`src/rtl/des_round_sequencer.sv`:
```
// Iterative DES round controller: time-multiplexes one shared round datapath
// over ROUNDS cycles per block, sequencing subkeys forward or in reverse.
module des_round_sequencer #(
  parameter int unsigned ROUNDS = 16
) (
  input  logic        clk,
  input  logic        rst,
  input  logic        in_valid,
  output logic        in_ready,
  input  logic [63:0] in_block,
  input  logic        in_decrypt,
  output logic [63:0] round_in,
  input  logic [63:0] round_out,
  output logic [3:0]  key_sel,
  output logic        out_valid,
  input  logic        out_ready,
  output logic [63:0] out_block,
  output logic        busy
);

  localparam logic [3:0] LAST_RND = 4'(ROUNDS - 1);
  localparam logic [3:0] LAST_KEY = 4'd15;

  typedef enum logic [1:0] {
    IDLE = 2'd0,
    RUN  = 2'd1,
    DONE = 2'd2
  } state_e;

  state_e      state_q, state_d;
  logic [63:0] data_q,  data_d;
  logic [3:0]  rnd_q,   rnd_d;
  logic        mode_q,  mode_d;
  logic        load;

  // State register
  always_ff @(posedge clk) begin
    if (rst) begin
      state_q <= IDLE;
      data_q  <= '0;
      rnd_q   <= '0;
      mode_q  <= 1'b0;
    end else begin
      state_q <= state_d;
      data_q  <= data_d;
      rnd_q   <= rnd_d;
      mode_q  <= mode_d;
    end
  end

  // Next-state; a block completing in DONE hands the same edge to a new accept
  always_comb begin
    state_d  = state_q;
    data_d   = data_q;
    rnd_d    = rnd_q;
    mode_d   = mode_q;
    in_ready = 1'b0;
    case (state_q)
      IDLE: in_ready = 1'b1;
      RUN: begin
        data_d = round_out;
        if (rnd_q == LAST_RND) begin
          state_d = DONE;
        end else begin
          rnd_d = rnd_q + 4'd1;
        end
      end
      DONE: begin
        if (out_ready) begin
          in_ready = 1'b1;
          state_d  = IDLE;
        end
      end
      default: state_d = IDLE;
    endcase
    load = in_ready && in_valid;
    if (load) begin
      state_d = RUN;
      data_d  = in_block;
      mode_d  = in_decrypt;
      rnd_d   = '0;
    end
  end

  // Output decode; decrypt always starts from the last subkey, even in short builds
  always_comb begin
    round_in  = data_q;
    busy      = (state_q == RUN);
    out_valid = (state_q == DONE);
    out_block = (state_q == DONE) ? data_q : '0;
    key_sel   = '0;
    if (state_q == RUN) begin
      key_sel = mode_q ? (LAST_KEY - rnd_q) : rnd_q;
    end
  end

endmodule

```
`config.mk`:
```
export PLATFORM = ihp-sg13g2
export DESIGN_NAME = des_round_sequencer
export DESIGN_NICKNAME = d
export VERILOG_FILES = /design/src/rtl/des_round_sequencer.sv
export SDC_FILE = /design/constraint.sdc
export NUM_CORES = 1
export LEC_CHECK = 0
export BUFFER_PORTS_ARGS = -buffer_cell sg13g2_buf_2
export CAP_MARGIN = 10
export CORE_MARGIN = 22
export CORE_UTILIZATION = 35
export DETAILED_ROUTE_END_ITERATION = 6
export HOLD_SLACK_MARGIN = 0.06
export PLACE_DENSITY = 0.69
export SYNTH_ARGS = -nofsm -noshare
export SYNTH_HDL_FRONTEND = slang
export SYNTH_SLANG_ARGS = --single-unit
```
`constraint.sdc`:
```
create_clock -name clk -period 1.7 [get_ports clk]
set_input_delay 0 -clock clk [delete_from_list [all_inputs] [get_ports clk]]
set_output_delay 0 -clock clk [all_outputs]
set_load 0.005 [all_outputs]
```
Word-level counts from Yosys, hierarchy flattened:

Index checks and enable logic that the tools add are counted.

* word-level logic and storage cells: 35
* output and inout port bits: 135
* flip-flop bits (word level): 71
* bits of input ports: 133

* equal/unequal tests: 8
* reductions and logical operators: 7
* mux-type cells: 11
* add/sub/neg operators: 2
* bitwise gates (word level): 2

Operators with widths (number)
* 64-bit two-way mux: 3
* 4-bit two-way mux: 2
* 3-bit by 1-bit != test with 1-bit output (second input constant): 2
* 2-bit case mux with 3 select lines: 1
* 3-bit AND reduction: 2
* 4-bit by 1-bit adder with 4-bit output (second input constant): 1
* 4-bit == test (second input constant): 1
* 2-bit two-way mux: 2
* 2-bit by 1-bit != test with 1-bit output (second input constant): 2
* 4-bit subtractor (first input constant): 1
* 2-bit by 1-bit == test with 1-bit output (second input constant): 1
* 2-bit == test (second input constant): 1
* 2-bit logical NOT: 1
* 1-bit two-way mux: 2
* 2-bit != test (second input constant): 1
* 1-bit inverter: 2
* 1-bit case mux with 2 select lines: 1
* 2-bit AND reduction: 1
* 2-bit nonzero test: 1
* 2-bit OR reduction: 1
* 1-bit logical AND: 1

Longest topological paths before layout:

Gate-level depths: netlist of run 1.

* depth in word-level cells: 5
* gate-level depth with buffers: 7
* depth with buffers taken out: 5

Worst setup path before layout of run 1:

OpenSTA, ideal clock, no wires.

* path kind: reg-to-reg
* start: reg state_q[0]
* end: reg data_q[13], in the netlist round_in[13]
* setup time: 0.130 ns
* slack: 0.793 ns
* arrival: 0.777 ns
* cell stages (with the launch flop): 8
* clock period less this slack: 0.907 ns
* path buffers: 3
* data required time: 1.570 ns
* cells stage by stage: dfrbpq_1 -> nand2b_1 -> buf_8 -> buf_8 -> buf_8 -> and2_1 -> a221oi_1 -> nor3_2

* word-level cells in the longest chain between the ends: 4
* elaborated cells on any way between the ends: 7
* classes of those cells: eq/ne (2); mux (2); reduce/logical (3)

RTL lines
* start, declared: RTL line 30 `state_e state_q, state_d;`
* start signal, assigned: RTL line 44 `state_q <= state_d;`
* 2-bit == test / 2-bit logical NOT (equally long branches): RTL line 58 `case (state_q)`
* 1-bit case mux with 2 select lines: RTL line 58
* 1-bit logical AND: RTL line 76 `load = in_ready && in_valid;`
* 64-bit two-way mux / 2-bit nonzero test (equally long branches)
* end signal, assigned: RTL line 45 `data_q <= data_d;`
* end, declared: RTL line 31 `logic [63:0] data_q, data_d;`

Several ways; a longest one is shown, not always the timed one.
A chain may end at the register's enable or synchronous reset.

Worst setup path after layout of run 1:

* start: reg state_q[1]
* end: reg data_q[3], in the netlist round_in[3]

The elaborated chain is that of the path after synthesis.

==> metrics, run 1 <==
Power Dens Cells=392 nW/um2; status=finished with violations; launch point of the worst path=state_q[1]; antenna diode count=0; Worst Hold Margin=279 ps; maximum clock rate=0.627 GHz; Most Frequent Cell on Critical Path=buf_1; initial antenna violation count=0; Port Buffers=267; Well Taps=0; TritonCTS clock tree=done; Worst-Skew Late Latency=300 ps; dpl ws=355 ps; total track usage=9.66%; failing checks=max-fanout violations; dpl hpwl=21,000 um; Slowest-stage cell, CP=dlygate4sd3_1; total setup buffers inserted after CTS=0; max cap viols=0; gate count of the mapped netlist=489; NetSw=0.00105 W; pin count of the biggest net entering global routing=17; setup_tns=0 ps; Cell Area, Placed=10,900 um2; Layout Skew=11.1 ps; R2R cell count=8; layout cell share with drive strength beyond 1=34.3%; combinational fraction of design power=16.9%; Die W=196 um; Core Region=22,300 um2; Netlist cell types=24; sw frac=19.3%; CTS root buf=buf_8; Site Rows=39; Tmin final=1600 ps; clock buffer depth=2; io pins=268; Fin. Hold Viols=0; hold path cells=4; Setup Viol. Count Final=0; Rel. slew slack=89.5%; DR vias=5,219; worst r2r src=state_q[1]; Avg Cell Area, Syn=16.5 um2; die area=38,300 um2; max-fanout violation count=1; register share of total power=46.0%; design area=13,900 um2; initial DRC count=344; Final period util=93.8%; crit end category=register; RR Endpoint=round_in[3]; DR DRC count=0; fin util=62.4%; CP arrival=1770 ps; vias in the first global route=5,576; clock slew at reported path FFs=30 ps; Pleak=653 nW; clock sinks=71; internal power=0.00440 W; critical setup path kind=reg -> reg; gr ovfl total=0; setup ws final=105 ps; CP endpoint=round_in[3]; Final ANT Viol Nets=0; DR vias/cell=5.18; DR WL/cell=27.6 um; crit path cell chain=nand2b_2 > buf_2 > buf_1 > buf_1 > and2_1 > a221oi_1 > nor3_2 > dlygate4sd3_1; first-pass GRT wire length=41,800 um; NumNets Final=1,134; critical path's largest stage delay=390 ps; Clk pwr share=37.1%; Min-Delay Path Class=in -> reg; H-tree depth=4; GPL Wtd Cong=0.626; count of pins over their slew limit=0; CP required=1880 ps; Die Y-Extent=196 um; Worst Tran Pin Value=262 ps; crit-path max FO=7; CTS buffer count=17; Layout area overhead=72.8%; Post-Synthesis Cell Area=8050 um2; WL final=27,800 um; drt pass-1 iters=4; sequential area share after synthesis=43.2%; register-to-register setup slack=100 ps; CP Launch Type=register; Initial Util=36.1%; Synth warnings=1; VDD IR max=3.17 mV; Yosys reg bits=71
## power groups by stage
stage	registers [W]	logic [W]	clock network (W)
after floorplan	0.00250	0.000395	0
after global placement	0.00252	0.000659	0
after detailed placement	0.00253	0.000671	0
after CTS	0.00251	0.000911	0.00206
after global routing	0.00252	0.00100	0.00213
final	0.00251	0.000924	0.00202
## layout make-up
type                       instances  area [um2]
sequential                        71        3480
timing repair buffer             480        5210
fill                            1134        8390
inverter                           1        18.1
clock buffer                      17         749
tie                               71         515
clock inverter                     9        49.0
multi-input combinational        359        3880
## critical path, delay by kind of cell (launching register included)
| family | cells | cell delay [ps] |
|---|---|---|
| AO/OA/AOI/OAI | 1 | 110 |
| AND/OR/NAND/NOR | 3 | 370 |
| buffers and inverters | 4 | 800 |
| flip-flops | 1 | 200 |
## cells in the mapped netlist, drive strengths merged
cell	count	area, um2
dfrbpq	71	3480
buf	57	666
nor2b	4	43.5
and4	1	14.5
nor4	2	21.8
nand2	5	36.3
xnor2	4	58.1
nand2b	3	32.7
tiehi	1	7.26
nor2	71	515
nor3	66	962
a221oi	64	929
o21ai	2	18.1
nand3	3	27.2
and2	129	1170
a21oi	4	36.3
nand4	1	10.9
inv	1	18.1
## kinds of logic after synthesis
kind of cell	count (synthesis)	share of synthesized area, %
compound gates	70	12.2
xor+xnor	4	0.722
buf+inv	58	8.50
flops	71	43.2
other cells	1	0.0902
simple gates	285	35.2
## per-layer routing
metal	global-route usage (%)	part of all wire [%]	vias to the layer above	wire [um]
Metal5	0	0.018	-	5
Metal3	15.3	44	138	12400
Metal1	-	-	2733	-
Metal2	24.2	53	2346	14700
Metal4	0.127	2.7	2	751
## cell usage in the layout (no fill, tap or decap)
master,instances
a21oi_1,4
xnor2_1,4
buf_16,16
inv_8,1
buf_4,1
nor2b_1,2
dfrbpq_1,71
dlygate4sd3_1,132
buf_2,271
nand4_1,1
and2_1,129
nor2b_2,2
nand2b_1,1
inv_1,9
buf_8,3
nor3_2,50
a221oi_1,64
nor3_1,16
nor2_1,71
nand3_1,3
nand2b_2,2
nor4_1,2
nand2_1,5
tiehi,71
and4_1,1
buf_1,74
o21ai_1,2
## sequential cells by signal, indices dropped and copies added (netlist names)
register and cells:
round_in 64, state_q 2, rnd_q 4, mode_q 1
## through the flow
stage | power, W | cells
after floorplan | 0.00290 | 559
after global placement | 0.00318 | 850
after detailed placement | 0.00320 | 850
after CTS | 0.00548 | 1008
after global routing | 0.00565 | 1008
final | 0.00545 | 1008
## timing repair
| action | CTS | global route |
|---|---|---|
| endpoints found under the hold margin | 66 | 0 |
| gates resized for setup | 0 | 2 |
| endpoints found under the setup margin | 0 | 37 |
| hold buffers | 132 | 0 |
## worst min path at each step
stage	startpoint	to	slack, ps
finish	in_decrypt	mode_q	280
global route	in_decrypt	mode_q	270
CTS	in_decrypt	mode_q	270
detailed placement	in_decrypt	mode_q	180
global placement	in_decrypt	mode_q	180
floorplan	in_decrypt	mode_q	110
(Power assumes the default switching activity.)
==> inputs of run 2 (changes only) <==
- clock period: 1.7 -> 1.5 ns (I/O delays scaled with it)
==> run 2 against run 1 <==
Net effect: the flow still finishes with violations (max-fanout violations); clock power increased by 13%; total power rose by 12%; non-clock buffer count up 9; clock-buffer cell count is the same; wire length grew 3.8%; global-route usage rose by 0.30 points; combinational power is 7.0% higher; critical path depth fell by 1; sequential share of layout area shrank 0.068 points; critical path type unchanged; largest cell class unchanged.
==> metrics, run 2 (same netlist as run 1, synthesis figures left out) <==
dpl ws=248 ps (-107 ps); DR WL/cell=28.3 um (+2.9%); Cell Area, Placed=11,000 um2 (+0.33%); sw frac=19.5% (+0.19 points); vias in the first global route=5,593 (+0.30%); Metal3 wire length=12,400 um (+0.74%); Slowest-stage cell, CP=dlygate4sd3_1; io pins=268 (unchanged); WL final=28,800 um (+3.8%); max-fanout violation count=1 (unchanged); combinational fraction of design power=16.2% (-0.7 points); Worst-Skew Late Latency=300 ps (about the same); CP Launch Type=register; pin count of the biggest net entering global routing=17 (unchanged); failing checks=max-fanout violations; Final period util=91.5% (-2.4 points); DR DRC count=0 (unchanged); register-to-register setup slack=130 ps (+20 ps); design area=13,900 um2 (+0.27%); die area=38,300 um2 (unchanged); clock slew at reported path FFs=30 ps (about the same); R2R cell count=7 (-1); count of pins over their slew limit=0 (unchanged); launch point of the worst path=state_q[0]; max cap viols=0 (unchanged); CP required=1680 ps (-200 ps); fin util=62.5% (+0.17 points); most frequent cells in the layout=buf_2 (274), dlygate4sd3_1 (132), and2_1 (129); Fin. Hold Viols=0 (unchanged); setup ws final=128 ps (+23.3 ps); critical path's largest stage delay=380 ps (about the same); drt pass-1 iters=4 (unchanged); DR vias/cell=5.24 (+1.1%); crit-path max FO=7 (unchanged); clock sinks=71 (unchanged); CTS root buf=buf_8; maximum clock rate=0.729 GHz (+16%); crit end category=register; VDD IR max=8.18 mV (+160%); hold path cells=4 (unchanged); Total Power=0.00612 W (+12%); commonest non-fill, non-tap cell in the layout=buf_2; Initial Util=36.1% (unchanged); Layout area overhead=73.3%; setup_tns=0 ps (unchanged); clock buffer depth=2 (unchanged); NetSw=0.00119 W (+13%); initial DRC count=287 (-17%); Layout Skew=4.73 ps (-6.36 ps); Pleak=650 nW (-0.39%); layout cell share with drive strength beyond 1=34.1% (-0.21 points); worst r2r src=state_q[0]; crit path cell chain=nand2b_2 > buf_2 > buf_1 > and2_1 > a221oi_1 > nor3_1 > dlygate4sd3_1; antenna diode count=0 (unchanged); RR Endpoint=round_in[28]; status=finished with violations; DRT Metal2 WL=15,500 um (+5.5%); RSZ-0062 raised after global routing=no; Fillers=1,132 (-0.18%); Well Taps=0 (unchanged); Port Buffers=267 (unchanged); Die Y-Extent=196 um (unchanged); Min-Delay Path Class=in -> reg; Site Rows=39 (unchanged); Min-Delay Startpoint=in_block[32]; Metal4 Wirelength=908 um (+21%); first-pass GRT wire length=42,800 um (+2.5%); NumNets Final=1,143 (+0.79%); gr ovfl total=0 (unchanged); dpl hpwl=20,600 um (-1.8%); Setup Viol. Count Final=0 (unchanged); GPL Wtd Cong=0.620 (-0.99%); Rel. slew slack=89.4% (-0.11 points); CTS buffer count=17 (unchanged); Worst Tran Pin Value=265 ps (+2.85 ps); total setup buffers inserted after CTS=0 (unchanged); number of flip-flops in the largest register=64 (unchanged); initial antenna violation count=0 (unchanged); TritonCTS clock tree=done; internal power=0.00493 W (+12%); H-tree depth=4 (unchanged); register share of total power=46.4% (+0.4 points); DR vias=5,324 (+2.0%); Tmin final=1370 ps (-223 ps); Die W=196 um (unchanged); critical setup path kind=reg -> reg; Clk pwr share=37.4% (+0.3 points); total track usage=9.96% (+0.30 points); Core Region=22,300 um2 (unchanged); Final ANT Viol Nets=0 (unchanged); CP arrival=1550 ps (-220 ps); Power Dens Cells=439 nW/um2 (+12%); Worst Hold End=round_in[32]
==> run 2: cell count changes in the layout (fill, tap and decap cells not counted), sizes merged <==
cell,previous run,this run
buf,365,374
==> run 2: what timing repair did <==
| item | in CTS | in global routing |
|---|---|---|
| hold buffers | 132 | 0 |
| gates resized for setup | 0 | 3 |
| endpoints found under the setup margin | 0 | 1 |
| hold endpoints to repair | 68 | 0 |
==> run 2: power groups by stage <==
stage,Combinational (W),Sequential (W),Clock (W)
floorplan,0.000447,0.00283,0
global placement,0.000744,0.00286,0
detailed placement,0.000754,0.00286,0
CTS,0.000974,0.00284,0.00234
global route,0.00107,0.00286,0.00242
finish,0.000989,0.00284,0.00229
==> run 2: worst max path at each step <==
stage | end | slack (ps) | cells after the start
floorplan | round_in[13] | 590 | 7
global placement | round_in[29] | 290 | 7
detailed placement | round_in[30] | 250 | 7
CTS | round_in[28] | 10 | 7
global route | round_in[28] | 30 | 7
finish | round_in[28] | 130 | 7
==> run 2: worst max-delay path, delay by kind of cell (launching register included) <==
kind                   cells  cell delay [ps]
flip-flops                 1              230
AND/OR/NAND/NOR            3              290
buffers and inverters      3              650
AO/OA/AOI/OAI              1               80
==> run 2: area by class of cell <==
class,count,area (um2),share of cell area (%)
Clock inverter,9,49.0,0.351
Multi-Input combinational cell,359,3880,27.8
Clock buffer,17,749,5.37
Inverter,1,18.1,0.130
Tie cell,71,515,3.70
Sequential cell,71,3480,24.9
Timing Repair Buffer,489,5250,37.7
==> run 2: per-layer routing <==
layer / vias up / share of wire [%] / global-route usage (%)
Metal5: - / 0 / 0
Metal4: 0 / 3.1 / 0.300
Metal3: 139 / 43 / 15.4
Metal2: 2435 / 54 / 25.3
Metal1: 2750 / - / -
==> run 2: through the flow <==
step,instances,hold slack (ps)
2_1_floorplan,559,106
3_3_place_gp,859,177
3_5_place_dp,859,187
4_1_cts,1017,247
5_1_grt,1017,270
6_report,1017,276
==> inputs of run 3 (changes only) <==
- BUFFER_PORTS_ARGS: -buffer_cell sg13g2_buf_2 -> -buffer_cell sg13g2_buf_4
- HOLD_SLACK_MARGIN: 0.06 -> 0.05
==> run 3 against run 2 <==
Net effect: the flow still finishes with violations (max-fanout violations); utilization is 6.3 points higher; clock skew fell by 2.6 ps; setup slack worse by 27 ps; fmax shrank 1.9%; global-route usage is 0.41 points higher; total power grew 3.0%; non-clock buffer count is 8 lower; sequential share of layout area decreased by 2.3 points; largest cell class unchanged.
==> metrics, run 3 (same netlist as run 1, synthesis figures left out) <==
CP arrival=1570 ps (+20 ps); TritonCTS clock tree=done; GPL Wtd Cong=0.621 (+0.18%); clock buffer depth=2 (unchanged); dpl hpwl=22,300 um (+8.0%); total track usage=10.4% (+0.41 points); Core Region=22,300 um2 (unchanged); DR vias/cell=5.38 (+2.7%); NumNets Final=1,135 (-0.70%); number of flip-flops in the largest register=64 (unchanged); count of pins over their slew limit=0 (unchanged); Fin. Hold Viols=0 (unchanged); max cap viols=0 (unchanged); first-pass GRT wire length=44,400 um (+3.6%); H-tree depth=4 (unchanged); Final period util=93.2% (+1.8 points); gr ovfl total=0 (unchanged); die area=38,300 um2 (unchanged); CP Launch Type=register; clock sinks=71 (unchanged); vias in the first global route=5,722 (+2.3%); failing checks=max-fanout violations; CP required=1670 ps (about the same); Well Taps=0 (unchanged); Final ANT Viol Nets=0 (unchanged); layout cell share with drive strength beyond 1=34.8% (+0.67 points); Port Buffers=267 (unchanged); Worst-Skew Late Latency=290 ps (about the same); Die W=196 um (unchanged); drt pass-1 iters=5 (+1); max-fanout violation count=1 (unchanged); status=finished with violations; most frequent cells in the layout=buf_4 (269), dlygate4sd3_1 (132), and2_1 (129); Rel. slew slack=89.8% (+0.41 points); Die Y-Extent=196 um (unchanged); fin util=68.9% (+6.3 points); Power Dens Cells=411 nW/um2 (-6.5%); pin count of the biggest net entering global routing=17 (unchanged); Worst Tran Pin Value=255 ps (-10.2 ps); Pleak=620 nW (-4.6%); maximum clock rate=0.715 GHz (-1.9%); DR WL/cell=29.6 um (+4.5%); WL final=29,900 um (+3.7%); Fillers=948 (-16%); CTS root buf=buf_8; Initial Util=36.1% (unchanged); antenna diode count=0 (unchanged); Tmin final=1400 ps (+26.6 ps); RSZ-0062 raised after global routing=no; clock slew at reported path FFs=30 ps (about the same); Layout Skew=2.17 ps (-2.56 ps); Layout area overhead=90.8%; R2R cell count=7 (unchanged); DR DRC count=0 (unchanged); crit-path max FO=8 (+1); io pins=268 (unchanged); setup_tns=0 ps (unchanged); initial antenna violation count=0 (unchanged); Setup Viol. Count Final=0 (unchanged); commonest non-fill, non-tap cell in the layout=buf_4; VDD IR max=13.9 mV (+70%); DR vias=5,427 (+1.9%); crit end category=register; initial DRC count=407 (+42%); critical setup path kind=reg -> reg; Site Rows=39 (unchanged); Min-Delay Path Class=in -> reg; hold path cells=3 (-1); CTS buffer count=17 (unchanged)
run 3: cell types whose count changed in the layout (fill, tap and decap cells not counted):
cell	change
buf_4	+268
buf_1	-11
nand2_1	-1
nand2_2	+1
buf_2	-265
run 3: metal layers:
metal / vias up / routed length [um] / track usage [%] / share of wire [%]
Metal1: 2732 / - / - / -
Metal2: 2532 / 15800 / 26.4 / 53
Metal3: 163 / 12900 / 15.8 / 43
Metal4: 0 / 1180 / 0.520 / 3.9
Metal5: - / 0 / 0 / 0
run 3: final timing paths:
kind	to	start	slack [ps]
setup / recovery	round_in[19]	state_q[1]	100
hold / removal	round_in[2]	rst	270
setup reg to reg	round_in[19]	state_q[1]	100
hold reg to reg	rnd_q[1]	rnd_q[1]	370
run 3: area by class of cell:
class | count | area (um2) | area share (%)
repair buffers | 481 | 6660 | 43.4
multi-input cells | 359 | 3880 | 25.3
flip-flops and latches | 71 | 3480 | 22.7
clock buffers | 17 | 749 | 4.88
tie cells | 71 | 515 | 3.36
clock inverters | 9 | 49.0 | 0.319
inverters | 1 | 18.1 | 0.118
run 3: report_power, final:
part / switching (W) / internal (W)
logic: 0.000449 / 0.000698
clock network: 0.000691 / 0.00161
registers: 0.0000945 / 0.00276
total: 0.00123 / 0.00507
run 3: timing repair:
item | CTS | global route
setup buffers | 0 | 2
endpoints found under the setup margin | 0 | 3
endpoints found under the hold margin | 66 | 0
gates resized for setup | 0 | 4
hold buffers | 132 | 0
run 3: critical path, stage by stage, from the launching register on:
cell           delay [ps]
dfrbpq_1              200
nand2b_2              140
buf_2                 140
buf_1                 140
and2_1                120
a221oi_1               40
nor3_1                120
dlygate4sd3_1         390
run 3: per-stage QoR:
step,hold slack [ps],total power (W),worst slack [ps],instance area [um2],cells
after floorplan,106,0.00328,593,8550,559
after global placement,179,0.00375,332,12400,849
after detailed placement,180,0.00377,260,12400,849
after CTS,247,0.00632,4.46,15300,1007
after global routing,261,0.00651,20.3,15400,1009
final,270,0.00630,102,15400,1009
